<file path="src/rtl/muller_c_sync_array.sv">
// muller_c_sync_array: clocked array of N-input Muller C-elements.
// Each channel has optional input synchronisers and per-input bubbles.
// It also provides edge pulses, saturating transition counters and
// array-wide all-high/all-low flags.
// Optional feature macro: MULLER_C_ASYM_EN adds PLUS_MASK (plus-only inputs).
module muller_c_sync_array #(
    parameter int CHANNELS    = 2,
    parameter int INPUTS      = 3,
    parameter int SYNC_STAGES = 2,
    parameter int CNT_W       = 8,
    parameter int RESET_VAL   = 0,
    parameter logic [CHANNELS*INPUTS-1:0] INV_MASK = '0
`ifdef MULLER_C_ASYM_EN
    ,
    parameter logic [CHANNELS*INPUTS-1:0] PLUS_MASK = '0
`endif
) (
    input  logic                      wb_clk_i,
    input  logic                      wb_rst_i,
    input  logic [CHANNELS*INPUTS-1:0] c_in,
    input  logic [CHANNELS-1:0]       hold,
    input  logic                      cnt_clr,
    output logic [CHANNELS-1:0]       c_out,
    output logic [CHANNELS-1:0]       c_rise,
    output logic [CHANNELS-1:0]       c_fall,
    output logic                      all_high,
    output logic                      all_low,
    output logic [CHANNELS*CNT_W-1:0] trans_cnt
);

    localparam int VEC_W = CHANNELS * INPUTS;
    localparam logic RST_BIT = (RESET_VAL == 1);

    generate
        if (INPUTS < 2) begin : g_err_inputs
            $error("muller_c_sync_array: INPUTS must be >= 2");
        end
        if (SYNC_STAGES < 0 || SYNC_STAGES > 3) begin : g_err_sync
            $error("muller_c_sync_array: SYNC_STAGES must be 0..3");
        end
        if (CNT_W < 1) begin : g_err_cnt
            $error("muller_c_sync_array: CNT_W must be >= 1");
        end
        if (RESET_VAL != 0 && RESET_VAL != 1) begin : g_err_rst
            $error("muller_c_sync_array: RESET_VAL must be 0 or 1");
        end
    endgenerate

    // Saturating increment: a counter stuck at all-ones stays there.
    function automatic logic [CNT_W-1:0] sat_inc(input logic [CNT_W-1:0] v);
        if (&v) begin
            return v;
        end
        return v + 1'b1;
    endfunction

    logic [VEC_W-1:0] sync_out;
    logic [VEC_W-1:0] eff;

    generate
        if (SYNC_STAGES == 0) begin : g_nosync
            assign sync_out = c_in;
        end else begin : g_sync
            logic [VEC_W-1:0] sync_q [SYNC_STAGES];

            // Pad synchroniser chain; cleared by reset so in-flight samples are dropped.
            always_ff @(posedge wb_clk_i) begin
                if (wb_rst_i) begin
                    for (int s = 0; s < SYNC_STAGES; s++) begin
                        sync_q[s] <= '0;
                    end
                end else begin
                    sync_q[0] <= c_in;
                    for (int s = 1; s < SYNC_STAGES; s++) begin
                        sync_q[s] <= sync_q[s-1];
                    end
                end
            end

            assign sync_out = sync_q[SYNC_STAGES-1];
        end
    endgenerate

    assign eff = sync_out ^ INV_MASK;

    logic [CHANNELS-1:0] c_next;
    logic [INPUTS-1:0]   ch_bits;
`ifdef MULLER_C_ASYM_EN
    logic [INPUTS-1:0]   ch_plus;
`endif

    // C-element next-state: unanimous 1 sets, fall condition clears, otherwise hold.
    always_comb begin
        c_next  = c_out;
        ch_bits = '0;
`ifdef MULLER_C_ASYM_EN
        ch_plus = '0;
`endif
        for (int k = 0; k < CHANNELS; k++) begin
            ch_bits = eff[k*INPUTS +: INPUTS];
`ifdef MULLER_C_ASYM_EN
            ch_plus = PLUS_MASK[k*INPUTS +: INPUTS];
`endif
            if (!hold[k]) begin
                if (&ch_bits) begin
                    c_next[k] = 1'b1;
`ifdef MULLER_C_ASYM_EN
                end else if (((ch_bits & ~ch_plus) == '0) && !(&ch_plus)) begin
`else
                end else if (ch_bits == '0) begin
`endif
                    c_next[k] = 1'b0;
                end
            end
        end
    end

    // Output state, edge pulses, array flags and transition counters.
    always_ff @(posedge wb_clk_i) begin
        if (wb_rst_i) begin
            c_out     <= {CHANNELS{RST_BIT}};
            c_rise    <= '0;
            c_fall    <= '0;
            all_high  <= RST_BIT;
            all_low   <= !RST_BIT;
            trans_cnt <= '0;
        end else begin
            c_out    <= c_next;
            c_rise   <= c_next & ~c_out;
            c_fall   <= ~c_next & c_out;
            all_high <= &c_out;
            all_low  <= ~|c_out;
            for (int k = 0; k < CHANNELS; k++) begin
                if (cnt_clr) begin
                    trans_cnt[k*CNT_W +: CNT_W] <= '0;
                end else if (c_next[k] != c_out[k]) begin
                    trans_cnt[k*CNT_W +: CNT_W] <= sat_inc(trans_cnt[k*CNT_W +: CNT_W]);
                end
            end
        end
    end

endmodule

</file>
<file path="config.mk">
export PLATFORM = asap7
export DESIGN_NAME = muller_c_sync_array
export DESIGN_NICKNAME = d
export VERILOG_FILES = /design/src/rtl/muller_c_sync_array.sv
export SDC_FILE = /design/constraint.sdc
export NUM_CORES = 1
export LEC_CHECK = 0
export ABC_AREA = 1
export BUFFER_PORTS_ARGS = -buffer_cell BUFx2_ASAP7_75t_R
export CORE_MARGIN = 2
export CORE_UTILIZATION = 30
export CORNER = BC
export DETAILED_ROUTE_END_ITERATION = 7
export PLACE_DENSITY_LB_ADDON = 0.08
export SYNTH_ARGS = -nofsm -noshare
export SYNTH_HDL_FRONTEND = slang
export SYNTH_SLANG_ARGS = --single-unit
</file>
<file path="constraint.sdc">
# times in ps, capacitances in fF
create_clock -name wb_clk_i -period 180 [get_ports wb_clk_i]
set_input_delay 0 -clock wb_clk_i [delete_from_list [all_inputs] [get_ports wb_clk_i]]
set_output_delay 0 -clock wb_clk_i [all_outputs]
set_load 2 [all_outputs]
</file>
# [Word level (Yosys, flattened, before mapping)]
# Memory sizes are Yosys's and may differ from the RTL's.
# Cells that the tools add are included.
[totals] wordCells=53 latchBits=0 out_inout_bits=24 inputBits=11 n_memories=1 regBits=24 rom_bits=0 ram_bits=12
[op_classes] shifts=0 magnitude_cmp=0 eq_ne=4 n_mul=0 muxes=21 n_reduce_logical=12 bitwise=6 n_div=0 n_addsub=2
[memory_table] name="g_sync.sync_q" words=2 word_bits=6 read_ports=2 rd_ports_with_merged_regs=0 write_ports=2 line="64" source="logic [VEC_W-1:0] sync_q [SYNC_STAGES];"
[op_table] operator="1-bit 2-to-1 mux" count=17
[op_table] operator="8-bit by 1-bit adder with 8-bit output, second input constant" count=2
[op_table] operator="8-bit 2-to-1 mux" count=2
[op_table] operator="8-bit AND reduction" count=2
[op_table] operator="6-bit 2-to-1 mux" count=2
[op_table] operator="3-bit zero test" count=2
[op_table] operator="2-bit AND reduction" count=3
[op_table] operator="3-bit AND reduction" count=2
[op_table] operator="2-bit AND" count=2
[op_table] operator="2-bit inequality test, second input constant" count=2
[op_table] operator="2-bit inverter" count=2
[op_table] operator="2-bit OR reduction" count=2
[op_table] operator="1-bit inequality test" count=2
[op_table] operator="1-bit OR" count=2
[op_table] operator="1-bit zero test" count=1

# [Depth between registers and ports, before layout]
# Gate-level depths: netlist (run 1).
[depth] depth_word=10 depth_mapped=8

# [Worst setup path before layout (run 1)]
# Ideal clock, no wire load.
[synth_path] path_type="register -> register" startpoint="register trans_cnt[0]" endpoint="register trans_cnt[0]" t_arrival_ps=162.5 slack_ps=2.2 required_ps=164.6 path_buffers=0 setup_ps=15.4 stages_incl_launch_ff=7 cell_sequence="DFFHQNx1 -> NOR2x2 -> AND3x4 -> NAND3x2 -> NAND2x2 -> AND2x4 -> NOR2x2"
[synth_between] elab_chain_len=7 word_cells_on_any_way=9
[synth_lines] element="start, declared" line="28" source="output logic [CHANNELS*CNT_W-1:0] trans_cnt"
[synth_lines] element="start signal, assigned by index" line="137" source="trans_cnt[k*CNT_W +: CNT_W] <= sat_inc(trans_cnt[k*CNT_W +: CNT_W]);"
[synth_lines] element="8-bit AND reduction" line="51" source="if (&v) begin"
[synth_lines] element="1-bit 2-to-1 mux" line="51"
[synth_lines] element="1-bit 2-to-1 mux" line="136" source="end else if (c_next[k] != c_out[k]) begin"
[synth_lines] element="1-bit 2-to-1 mux" line="134" source="if (cnt_clr) begin"
[synth_lines] element="1-bit 2-to-1 mux" line="120" source="if (wb_rst_i) begin"
[synth_lines] element="2-bit inequality test (no line)"
[synth_lines] element="2-bit AND reduction (no line)"
# Several ways; a longest one is shown, not always the timed one. The select of a mux whose other input is x is not followed.
# A chain may end at the register's enable or synchronous reset.

==> metrics.txt, run 1 <==
# TYPE chip_impl_metric gauge
chip_impl_info{name="outcome",value="completed"} 1
chip_impl_metric{name="layout.nets",unit=""} 271
chip_impl_metric{name="maximum_level_of_the_cts_h_tree",unit=""} 2
chip_impl_metric{name="largest_net_degree_at_the_start_of_global_routing",unit=""} 15
chip_impl_metric{name="power.share.sequential",unit="%"} 53.3
chip_impl_metric{name="power.static_leakage",unit="nW"} 20.8
chip_impl_metric{name="area_delta_synth_final",unit="%"} 29.7
chip_impl_metric{name="post_route_core_utilization",unit="%"} 40.8
chip_impl_metric{name="die_area",unit="sq um"} 176
chip_impl_metric{name="fin_tns_setup",unit="ps"} 0
chip_impl_metric{name="post_cts.resized_instances",unit=""} 0
chip_impl_metric{name="postSynthCellCount",unit=""} 188
chip_impl_metric{name="post_place_setup_slack",unit="ps"} 13.1
chip_impl_metric{name="finalMaxSlewViolations",unit=""} 0
chip_impl_metric{name="floorplan.initialDensity",unit="%"} 31.4
chip_impl_metric{name="post_layout_nonfiller_instances",unit=""} 327
chip_impl_metric{name="power.clock.fraction",unit="%"} 40.5
chip_impl_metric{name="globalRoute.totalOverflow",unit=""} 0
chip_impl_metric{name="fillcell_total",unit=""} 429
chip_impl_metric{name="core_region_area",unit="sq um"} 81.8
chip_impl_metric{name="synth_async_sr_flop_share",unit="%"} 0
chip_impl_metric{name="first_global_vias",unit=""} 1679
chip_impl_metric{name="ir_worst_vdd",unit="uV"} 5400
chip_impl_metric{name="routed_wire_length",unit="um"} 456
chip_impl_metric{name="vias",unit=""} 1627
chip_impl_info{name="critical_path.startpoint_type",value="flip-flop"} 1
chip_impl_metric{name="setup_skew",unit="ps"} 3.38
chip_impl_metric{name="route.detailed.vias_per_inst",unit=""} 4.98
chip_impl_metric{name="synth_sequential_area_ratio",unit="%"} 40.8
chip_impl_metric{name="numCtsBuffers",unit=""} 5
chip_impl_metric{name="grt_usage",unit="%"} 3.33
chip_impl_metric{name="cap_viol_max_count",unit=""} 0
chip_impl_metric{name="placed_cells",unit=""} 293
chip_impl_metric{name="postCtsSetupRepairBufs",unit=""} 0
chip_impl_metric{name="drt_iter0_drc",unit=""} 47
chip_impl_info{name="synth_ff_type",value="DFFHQNx1_ASAP7_75t_R"} 1
chip_impl_metric{name="ys_ff_latch",unit=""} 36
chip_impl_metric{name="place_congestion",unit=""} 0.519
chip_impl_metric{name="postSynthAreaPerCell",unit="sq um"} 0.137
chip_impl_metric{name="setup_slack",unit="ps"} 11.9
chip_impl_metric{name="detailedRoute.firstPassIterationCount",unit=""} 2
chip_impl_metric{name="power_per_cell_area",unit="mW/mm^2"} 17200
chip_impl_metric{name="detailed_place_hpwl",unit="um"} 338
chip_impl_metric{name="tightestPinTransition",unit="ps"} 48.9
chip_impl_metric{name="worstPathArrival",unit="ps"} 197
chip_impl_metric{name="final-hold-violation-count",unit=""} 0
chip_impl_info{name="unrepaired_setup_endpoints_after_global_routing",value="no"} 1
chip_impl_metric{name="cp_data_required_time",unit="ps"} 209
chip_impl_metric{name="report.power.total",unit="mW"} 0.574
chip_impl_info{name="root_buffer_cell",value="BUFx2_ASAP7_75t_R"} 1
chip_impl_metric{name="post-route-drc-count",unit=""} 0
chip_impl_metric{name="power_switching_share",unit="%"} 23.3
chip_impl_metric{name="drive_above_1_share",unit="%"} 44.8
chip_impl_metric{name="insertion_delay",unit="ps"} 40
chip_impl_metric{name="synthesis.nets",unit=""} 199
chip_impl_metric{name="max_clock_freq",unit="MHz"} 5950
chip_impl_metric{name="final_antenna_violating_net_count",unit=""} 0
chip_impl_metric{name="cts_sinks",unit=""} 36
chip_impl_info{name="holdCritPathClass",value="input port to flip-flop"} 1
chip_impl_metric{name="ys_warn_count",unit=""} 1
chip_impl_metric{name="row_count",unit=""} 33
chip_impl_metric{name="dieWidth",unit="um"} 13.3
chip_impl_metric{name="finalSetupViolations",unit=""} 0
chip_impl_metric{name="io-pin-count",unit=""} 35
chip_impl_info{name="cts_tree",value="built"} 1
chip_impl_metric{name="share_comb_of_total_power",unit="%"} 6.2
chip_impl_metric{name="total_inserted_antenna_cells",unit=""} 0
chip_impl_metric{name="route.detailed.wl_per_inst",unit="um"} 1.39
chip_impl_metric{name="period_needed",unit="ps"} 168
chip_impl_metric{name="post-route-period-util",unit="%"} 93.4
chip_impl_metric{name="die_h",unit="um"} 13.3
chip_impl_info{name="cp-end-kind",value="flip-flop"} 1
chip_impl_metric{name="mapped_area",unit="sq um"} 25.7
chip_impl_metric{name="synth_cell_type_count",unit=""} 25
chip_impl_metric{name="slew_headroom",unit="%"} 84.7
chip_impl_info{name="worst-setup-path-type",value="flip-flop to flip-flop"} 1
chip_impl_metric{name="switching_power",unit="mW"} 0.134
chip_impl_metric{name="internal-power",unit="mW"} 0.440
chip_impl_metric{name="postCtsHoldBufs",unit=""} 26
chip_impl_metric{name="io_buffer_count",unit=""} 34
chip_impl_metric{name="grt_first_pass_wirelength",unit="um"} 756
chip_impl_metric{name="clkTransAtPathRegs",unit="ps"} 28
chip_impl_metric{name="max-clock-path-buffers",unit=""} 2
chip_impl_metric{name="critical_path_peak_fanout",unit=""} 13
==> worst paths after layout <==
path,to,from,depth (start not counted),slack (ps)
worst max register to register,trans_cnt[12],g_sync.sync_q[0][10],7,12
worst max-delay path,trans_cnt[12],g_sync.sync_q[0][10],7,12
worst min-delay path,trans_cnt[0],cnt_clr,6,2
worst min register to register,g_sync.sync_q[0][8],g_sync.sync_q[0][2],1,34
==> flip-flops by register name, indices dropped and copies added, names as in the netlist <==
name,cells
trans_cnt,16
all_high,1
c_out,2
c_fall,2
c_rise,2
g_sync.sync_q,12
all_low,1
==> area by class of cell <==
| type | instances | area (sq um) | area share [%] |
|---|---|---|---|
| clock buffer | 7 | 0.831 | 2.49 |
| multi-input combinational | 117 | 13.4 | 40.0 |
| tap | 66 | 1.92 | 5.77 |
| sequential | 36 | 10.5 | 31.5 |
| clock inverter | 1 | 0.102 | 0.306 |
| timing repair buffer | 69 | 5.22 | 15.6 |
| inverter | 31 | 1.43 | 4.28 |
==> power groups by stage <==
stage	combinational [mW]	clock, mW	sequential [mW]
after floorplan	0.0162	0	0.317
after global placement	0.0235	0	0.318
after detailed placement	0.0236	0	0.318
after CTS	0.0358	0.238	0.306
after global routing	0.0374	0.247	0.306
final	0.0356	0.232	0.306
==> synth_stat cells, drive strengths merged, types with 2 or more instances <==
master | number | area [sq um]
AND3 | 2 | 0.292
BUF | 4 | 0.437
AO21 | 9 | 0.787
INV | 31 | 1.43
XOR2 | 11 | 1.76
NOR2 | 25 | 2.36
AND2 | 11 | 1.02
NAND2 | 22 | 2.10
DFFHQN | 36 | 10.5
NAND3 | 14 | 2.38
OA21 | 3 | 0.306
AOI21 | 14 | 1.63
==> cells by family after synthesis <==
family | count (synthesis) | synth area share, %
simple gates | 78 | 33.4
flops | 36 | 40.8
buf+inv | 35 | 7.26
compound gates | 28 | 11.6
xor+xnor | 11 | 6.86
==> cell usage in the layout (no fill, tap or decap) <==
master | synthesis | routed
NAND3x2_ASAP7_75t_R | 1 | 1
INVx2_ASAP7_75t_R | 5 | 5
NOR2x2_ASAP7_75t_R | 3 | 3
NAND2x2_ASAP7_75t_R | 3 | 3
AOI22x1_ASAP7_75t_R | 1 | 1
INVx5_ASAP7_75t_R | 0 | 1
NOR3x1_ASAP7_75t_R | 1 | 1
AND2x4_ASAP7_75t_R | 1 | 1
DFFHQNx1_ASAP7_75t_R | 36 | 36
OR4x2_ASAP7_75t_R | 1 | 1
NAND2x1_ASAP7_75t_R | 19 | 19
AND3x1_ASAP7_75t_R | 1 | 1
AO21x1_ASAP7_75t_R | 9 | 9
BUFx6f_ASAP7_75t_R | 2 | 1
NOR2x1_ASAP7_75t_R | 22 | 22
OA21x2_ASAP7_75t_R | 3 | 3
AND2x2_ASAP7_75t_R | 10 | 10
BUFx12_ASAP7_75t_R | 0 | 2
OR3x1_ASAP7_75t_R | 1 | 1
BUFx3_ASAP7_75t_R | 0 | 8
BUFx2_ASAP7_75t_R | 2 | 65
INVx1_ASAP7_75t_R | 26 | 26
AOI21x1_ASAP7_75t_R | 14 | 14
OAI21x1_ASAP7_75t_R | 1 | 1
NAND3x1_ASAP7_75t_R | 13 | 13
AND3x4_ASAP7_75t_R | 1 | 1
OR2x2_ASAP7_75t_R | 1 | 1
XOR2x2_ASAP7_75t_R | 11 | 11
==> metrics by stage <==
stage	instance area, sq um	hold WS, ps
after global routing	33.4	1.03
after detailed placement	30.5	13.9
after floorplan	25.7	2.15
final	33.4	1.92
after CTS	33.4	1.57
after global placement	30.5	13.9
==> critical path: stages, from the launching register on <==
cell and delay (ps):
DFFHQNx1_ASAP7_75t_R 46, NOR2x1_ASAP7_75t_R 13, NAND2x1_ASAP7_75t_R 15, OR2x2_ASAP7_75t_R 22, NAND2x1_ASAP7_75t_R 9, BUFx6f_ASAP7_75t_R 19
AO21x1_ASAP7_75t_R 20, AOI21x1_ASAP7_75t_R 9
==> metal layers <==
metal | global-route usage, % | wire (um)
M5 | 1.50 | 22
M3 | 6.47 | 214
M6 | 0 | 0
M4 | 1.71 | 30
M2 | 6.62 | 188
M7 | 0 | 0
Power figures use the tool's default switching activity.
==> run 2: changes to the inputs <==
CORE_UTILIZATION = 35   (was 30)
==> metrics.txt, run 2 (same netlist as run 1, synthesis figures left out) <==
# TYPE chip_impl_metric gauge
chip_impl_metric{name="drt_iter0_drc",unit=""} 23
chip_impl_metric{name="die_h",unit="um"} 12.6
chip_impl_metric{name="post-route-drc-count",unit=""} 0
chip_impl_metric{name="route.detailed.wl_per_inst",unit="um"} 1.38
chip_impl_metric{name="grt_first_pass_wirelength",unit="um"} 780
chip_impl_info{name="cp-end-kind",value="flip-flop"} 1
chip_impl_metric{name="worstPathArrival",unit="ps"} 196
chip_impl_info{name="root_buffer_cell",value="BUFx2_ASAP7_75t_R"} 1
chip_impl_metric{name="placed_cell_area",unit="sq um"} 30.5
chip_impl_metric{name="clkTransAtPathRegs",unit="ps"} 28
chip_impl_metric{name="insertion_delay",unit="ps"} 39
chip_impl_metric{name="final_antenna_violating_net_count",unit=""} 0
chip_impl_metric{name="maximum_level_of_the_cts_h_tree",unit=""} 2
chip_impl_metric{name="floorplan.initialDensity",unit="%"} 36.2
chip_impl_metric{name="power.static_leakage",unit="nW"} 21.3
chip_impl_metric{name="finalMaxSlewViolations",unit=""} 0
chip_impl_metric{name="row_count",unit=""} 31
chip_impl_metric{name="place_congestion",unit=""} 0.537
chip_impl_metric{name="cap_viol_max_count",unit=""} 0
chip_impl_info{name="layout_common_cells",value="66 x BUFx2_ASAP7_75t_R, 36 x DFFHQNx1_ASAP7_75t_R, 26 x INVx1_ASAP7_75t_R"} 1
chip_impl_metric{name="post-route-period-util",unit="%"} 93.5
chip_impl_info{name="critical_path.startpoint_type",value="flip-flop"} 1
chip_impl_metric{name="drive_above_1_share",unit="%"} 45.2
chip_impl_metric{name="max_clock_freq",unit="MHz"} 5940
chip_impl_info{name="cts_tree",value="built"} 1
chip_impl_metric{name="m4_wire_length",unit="um"} 27
chip_impl_metric{name="cp_data_required_time",unit="ps"} 208
chip_impl_metric{name="tightestPinTransition",unit="ps"} 47.5
chip_impl_metric{name="grt_usage",unit="%"} 3.72
chip_impl_metric{name="route.detailed.vias_per_inst",unit=""} 5.08
chip_impl_metric{name="cts_sinks",unit=""} 36
chip_impl_metric{name="power_per_cell_area",unit="mW/mm^2"} 18100
chip_impl_metric{name="die_area",unit="sq um"} 158
chip_impl_info{name="worst-setup-path-type",value="flip-flop to flip-flop"} 1
chip_impl_metric{name="largest_register_ff_count",unit=""} 16
chip_impl_info{name="holdCritPathClass",value="input port to flip-flop"} 1
chip_impl_metric{name="detailedRoute.firstPassIterationCount",unit=""} 3
chip_impl_metric{name="post-route-cell-area",unit="sq um"} 33.6
chip_impl_metric{name="ir_worst_vdd",unit="uV"} 4390
chip_impl_metric{name="slew_headroom",unit="%"} 85.2
chip_impl_metric{name="io_buffer_count",unit=""} 34
chip_impl_metric{name="postCtsSetupRepairBufs",unit=""} 0
chip_impl_info{name="regMostFlops",value="trans_cnt"} 1
chip_impl_info{name="final_common_cell",value="BUFx2_ASAP7_75t_R"} 1
chip_impl_metric{name="fillcell_total",unit=""} 380
chip_impl_info{name="unrepaired_setup_endpoints_after_global_routing",value="no"} 1
chip_impl_metric{name="routed_wire_length",unit="um"} 448
chip_impl_metric{name="dieWidth",unit="um"} 12.6
chip_impl_metric{name="finalSetupViolations",unit=""} 0
chip_impl_metric{name="largest_net_degree_at_the_start_of_global_routing",unit=""} 15
chip_impl_metric{name="io-pin-count",unit=""} 35
chip_impl_metric{name="core_region_area",unit="sq um"} 71.0
chip_impl_metric{name="critical_path_peak_fanout",unit=""} 13
chip_impl_metric{name="final-hold-violation-count",unit=""} 0
chip_impl_metric{name="setup_skew",unit="ps"} 3.06
chip_impl_metric{name="detailed_place_hpwl",unit="um"} 345
chip_impl_metric{name="first_global_vias",unit=""} 1751
chip_impl_info{name="top_regs",value="trans_cnt: 16 flops, g_sync.sync_q: 12 flops"} 1
chip_impl_metric{name="routed-wl-m3",unit="um"} 223
chip_impl_metric{name="period_needed",unit="ps"} 168
chip_impl_metric{name="numCtsBuffers",unit=""} 5
chip_impl_metric{name="vias",unit=""} 1651
chip_impl_metric{name="max-clock-path-buffers",unit=""} 2
chip_impl_metric{name="total_inserted_antenna_cells",unit=""} 0
chip_impl_info{name="outcome",value="completed"} 1
chip_impl_metric{name="fin_tns_setup",unit="ps"} 0
chip_impl_metric{name="area_delta_synth_final",unit="%"} 30.6
chip_impl_metric{name="layout.nets",unit=""} 273
chip_impl_metric{name="m2Wirelength",unit="um"} 179
chip_impl_metric{name="globalRoute.totalOverflow",unit=""} 0
[run 2: repair_timing]
item	4_1_cts	5_1_grt
gates resized for setup	0	0
hold endpoints to repair	20	0
hold buffers	27	0
[run 2: layer usage]
layer  global-route usage (%)  part of all wire (%)
M6                          0                     0
M4                       1.74                   6.0
M7                          0                     0
M3                       7.67                    50
M5                       1.21                   3.8
M2                       7.38                    40
[run 2: worst max-delay path, stage by stage, from the launching register on]
cell	delay (ps)
DFFHQNx1_ASAP7_75t_R	45
NOR2x1_ASAP7_75t_R	13
NAND2x1_ASAP7_75t_R	17
OR2x2_ASAP7_75t_R	22
NAND2x1_ASAP7_75t_R	9
BUFx6f_ASAP7_75t_R	19
AO21x1_ASAP7_75t_R	20
AOI21x1_ASAP7_75t_R	10
[run 2: final timing paths]
| path | slack [ps] | cells after the start | endpoint | from |
|---|---|---|---|---|
| max | 12 | 7 | trans_cnt[9] | g_sync.sync_q[0][9] |
| max reg2reg | 12 | 7 | trans_cnt[9] | g_sync.sync_q[0][9] |
| min | 2 | 6 | trans_cnt[0] | cnt_clr |
| min reg2reg | 34 | 1 | g_sync.sync_q[0][11] | g_sync.sync_q[0][5] |
[run 2: power by group]
part	total, mW	leakage [nW]	internal [mW]	switching, mW
combinational	0.0353	14.4	0.0191	0.0161
clock	0.265	0.951	0.152	0.113
sequential	0.306	5.85	0.303	0.00292
total	0.606	21.3	0.474	0.132
[run 2: final cells by class]
type | instances | area, sq um | share of cell area (%)
clock buffer | 7 | 1.04 | 3.08
clock inverter | 1 | 0.0729 | 0.217
inverter | 31 | 1.43 | 4.26
multi-input combinational | 117 | 13.4 | 39.8
sequential | 36 | 10.5 | 31.3
tap | 62 | 1.81 | 5.38
timing repair buffer | 71 | 5.38 | 16.0
[run 2: through the flow]
stage	util, %	cells	hold WS [ps]	total power, mW	worst slack (ps)
global placement	43.0	290	13.9	0.341	15.7
detailed placement	43.0	290	13.9	0.341	13.1
floorplan	-	188	2.15	0.334	2.15
CTS	47.3	325	1.36	0.611	11.1
global route	47.3	325	2.00	0.623	5.00
finish	47.3	325	2.12	0.606	11.6
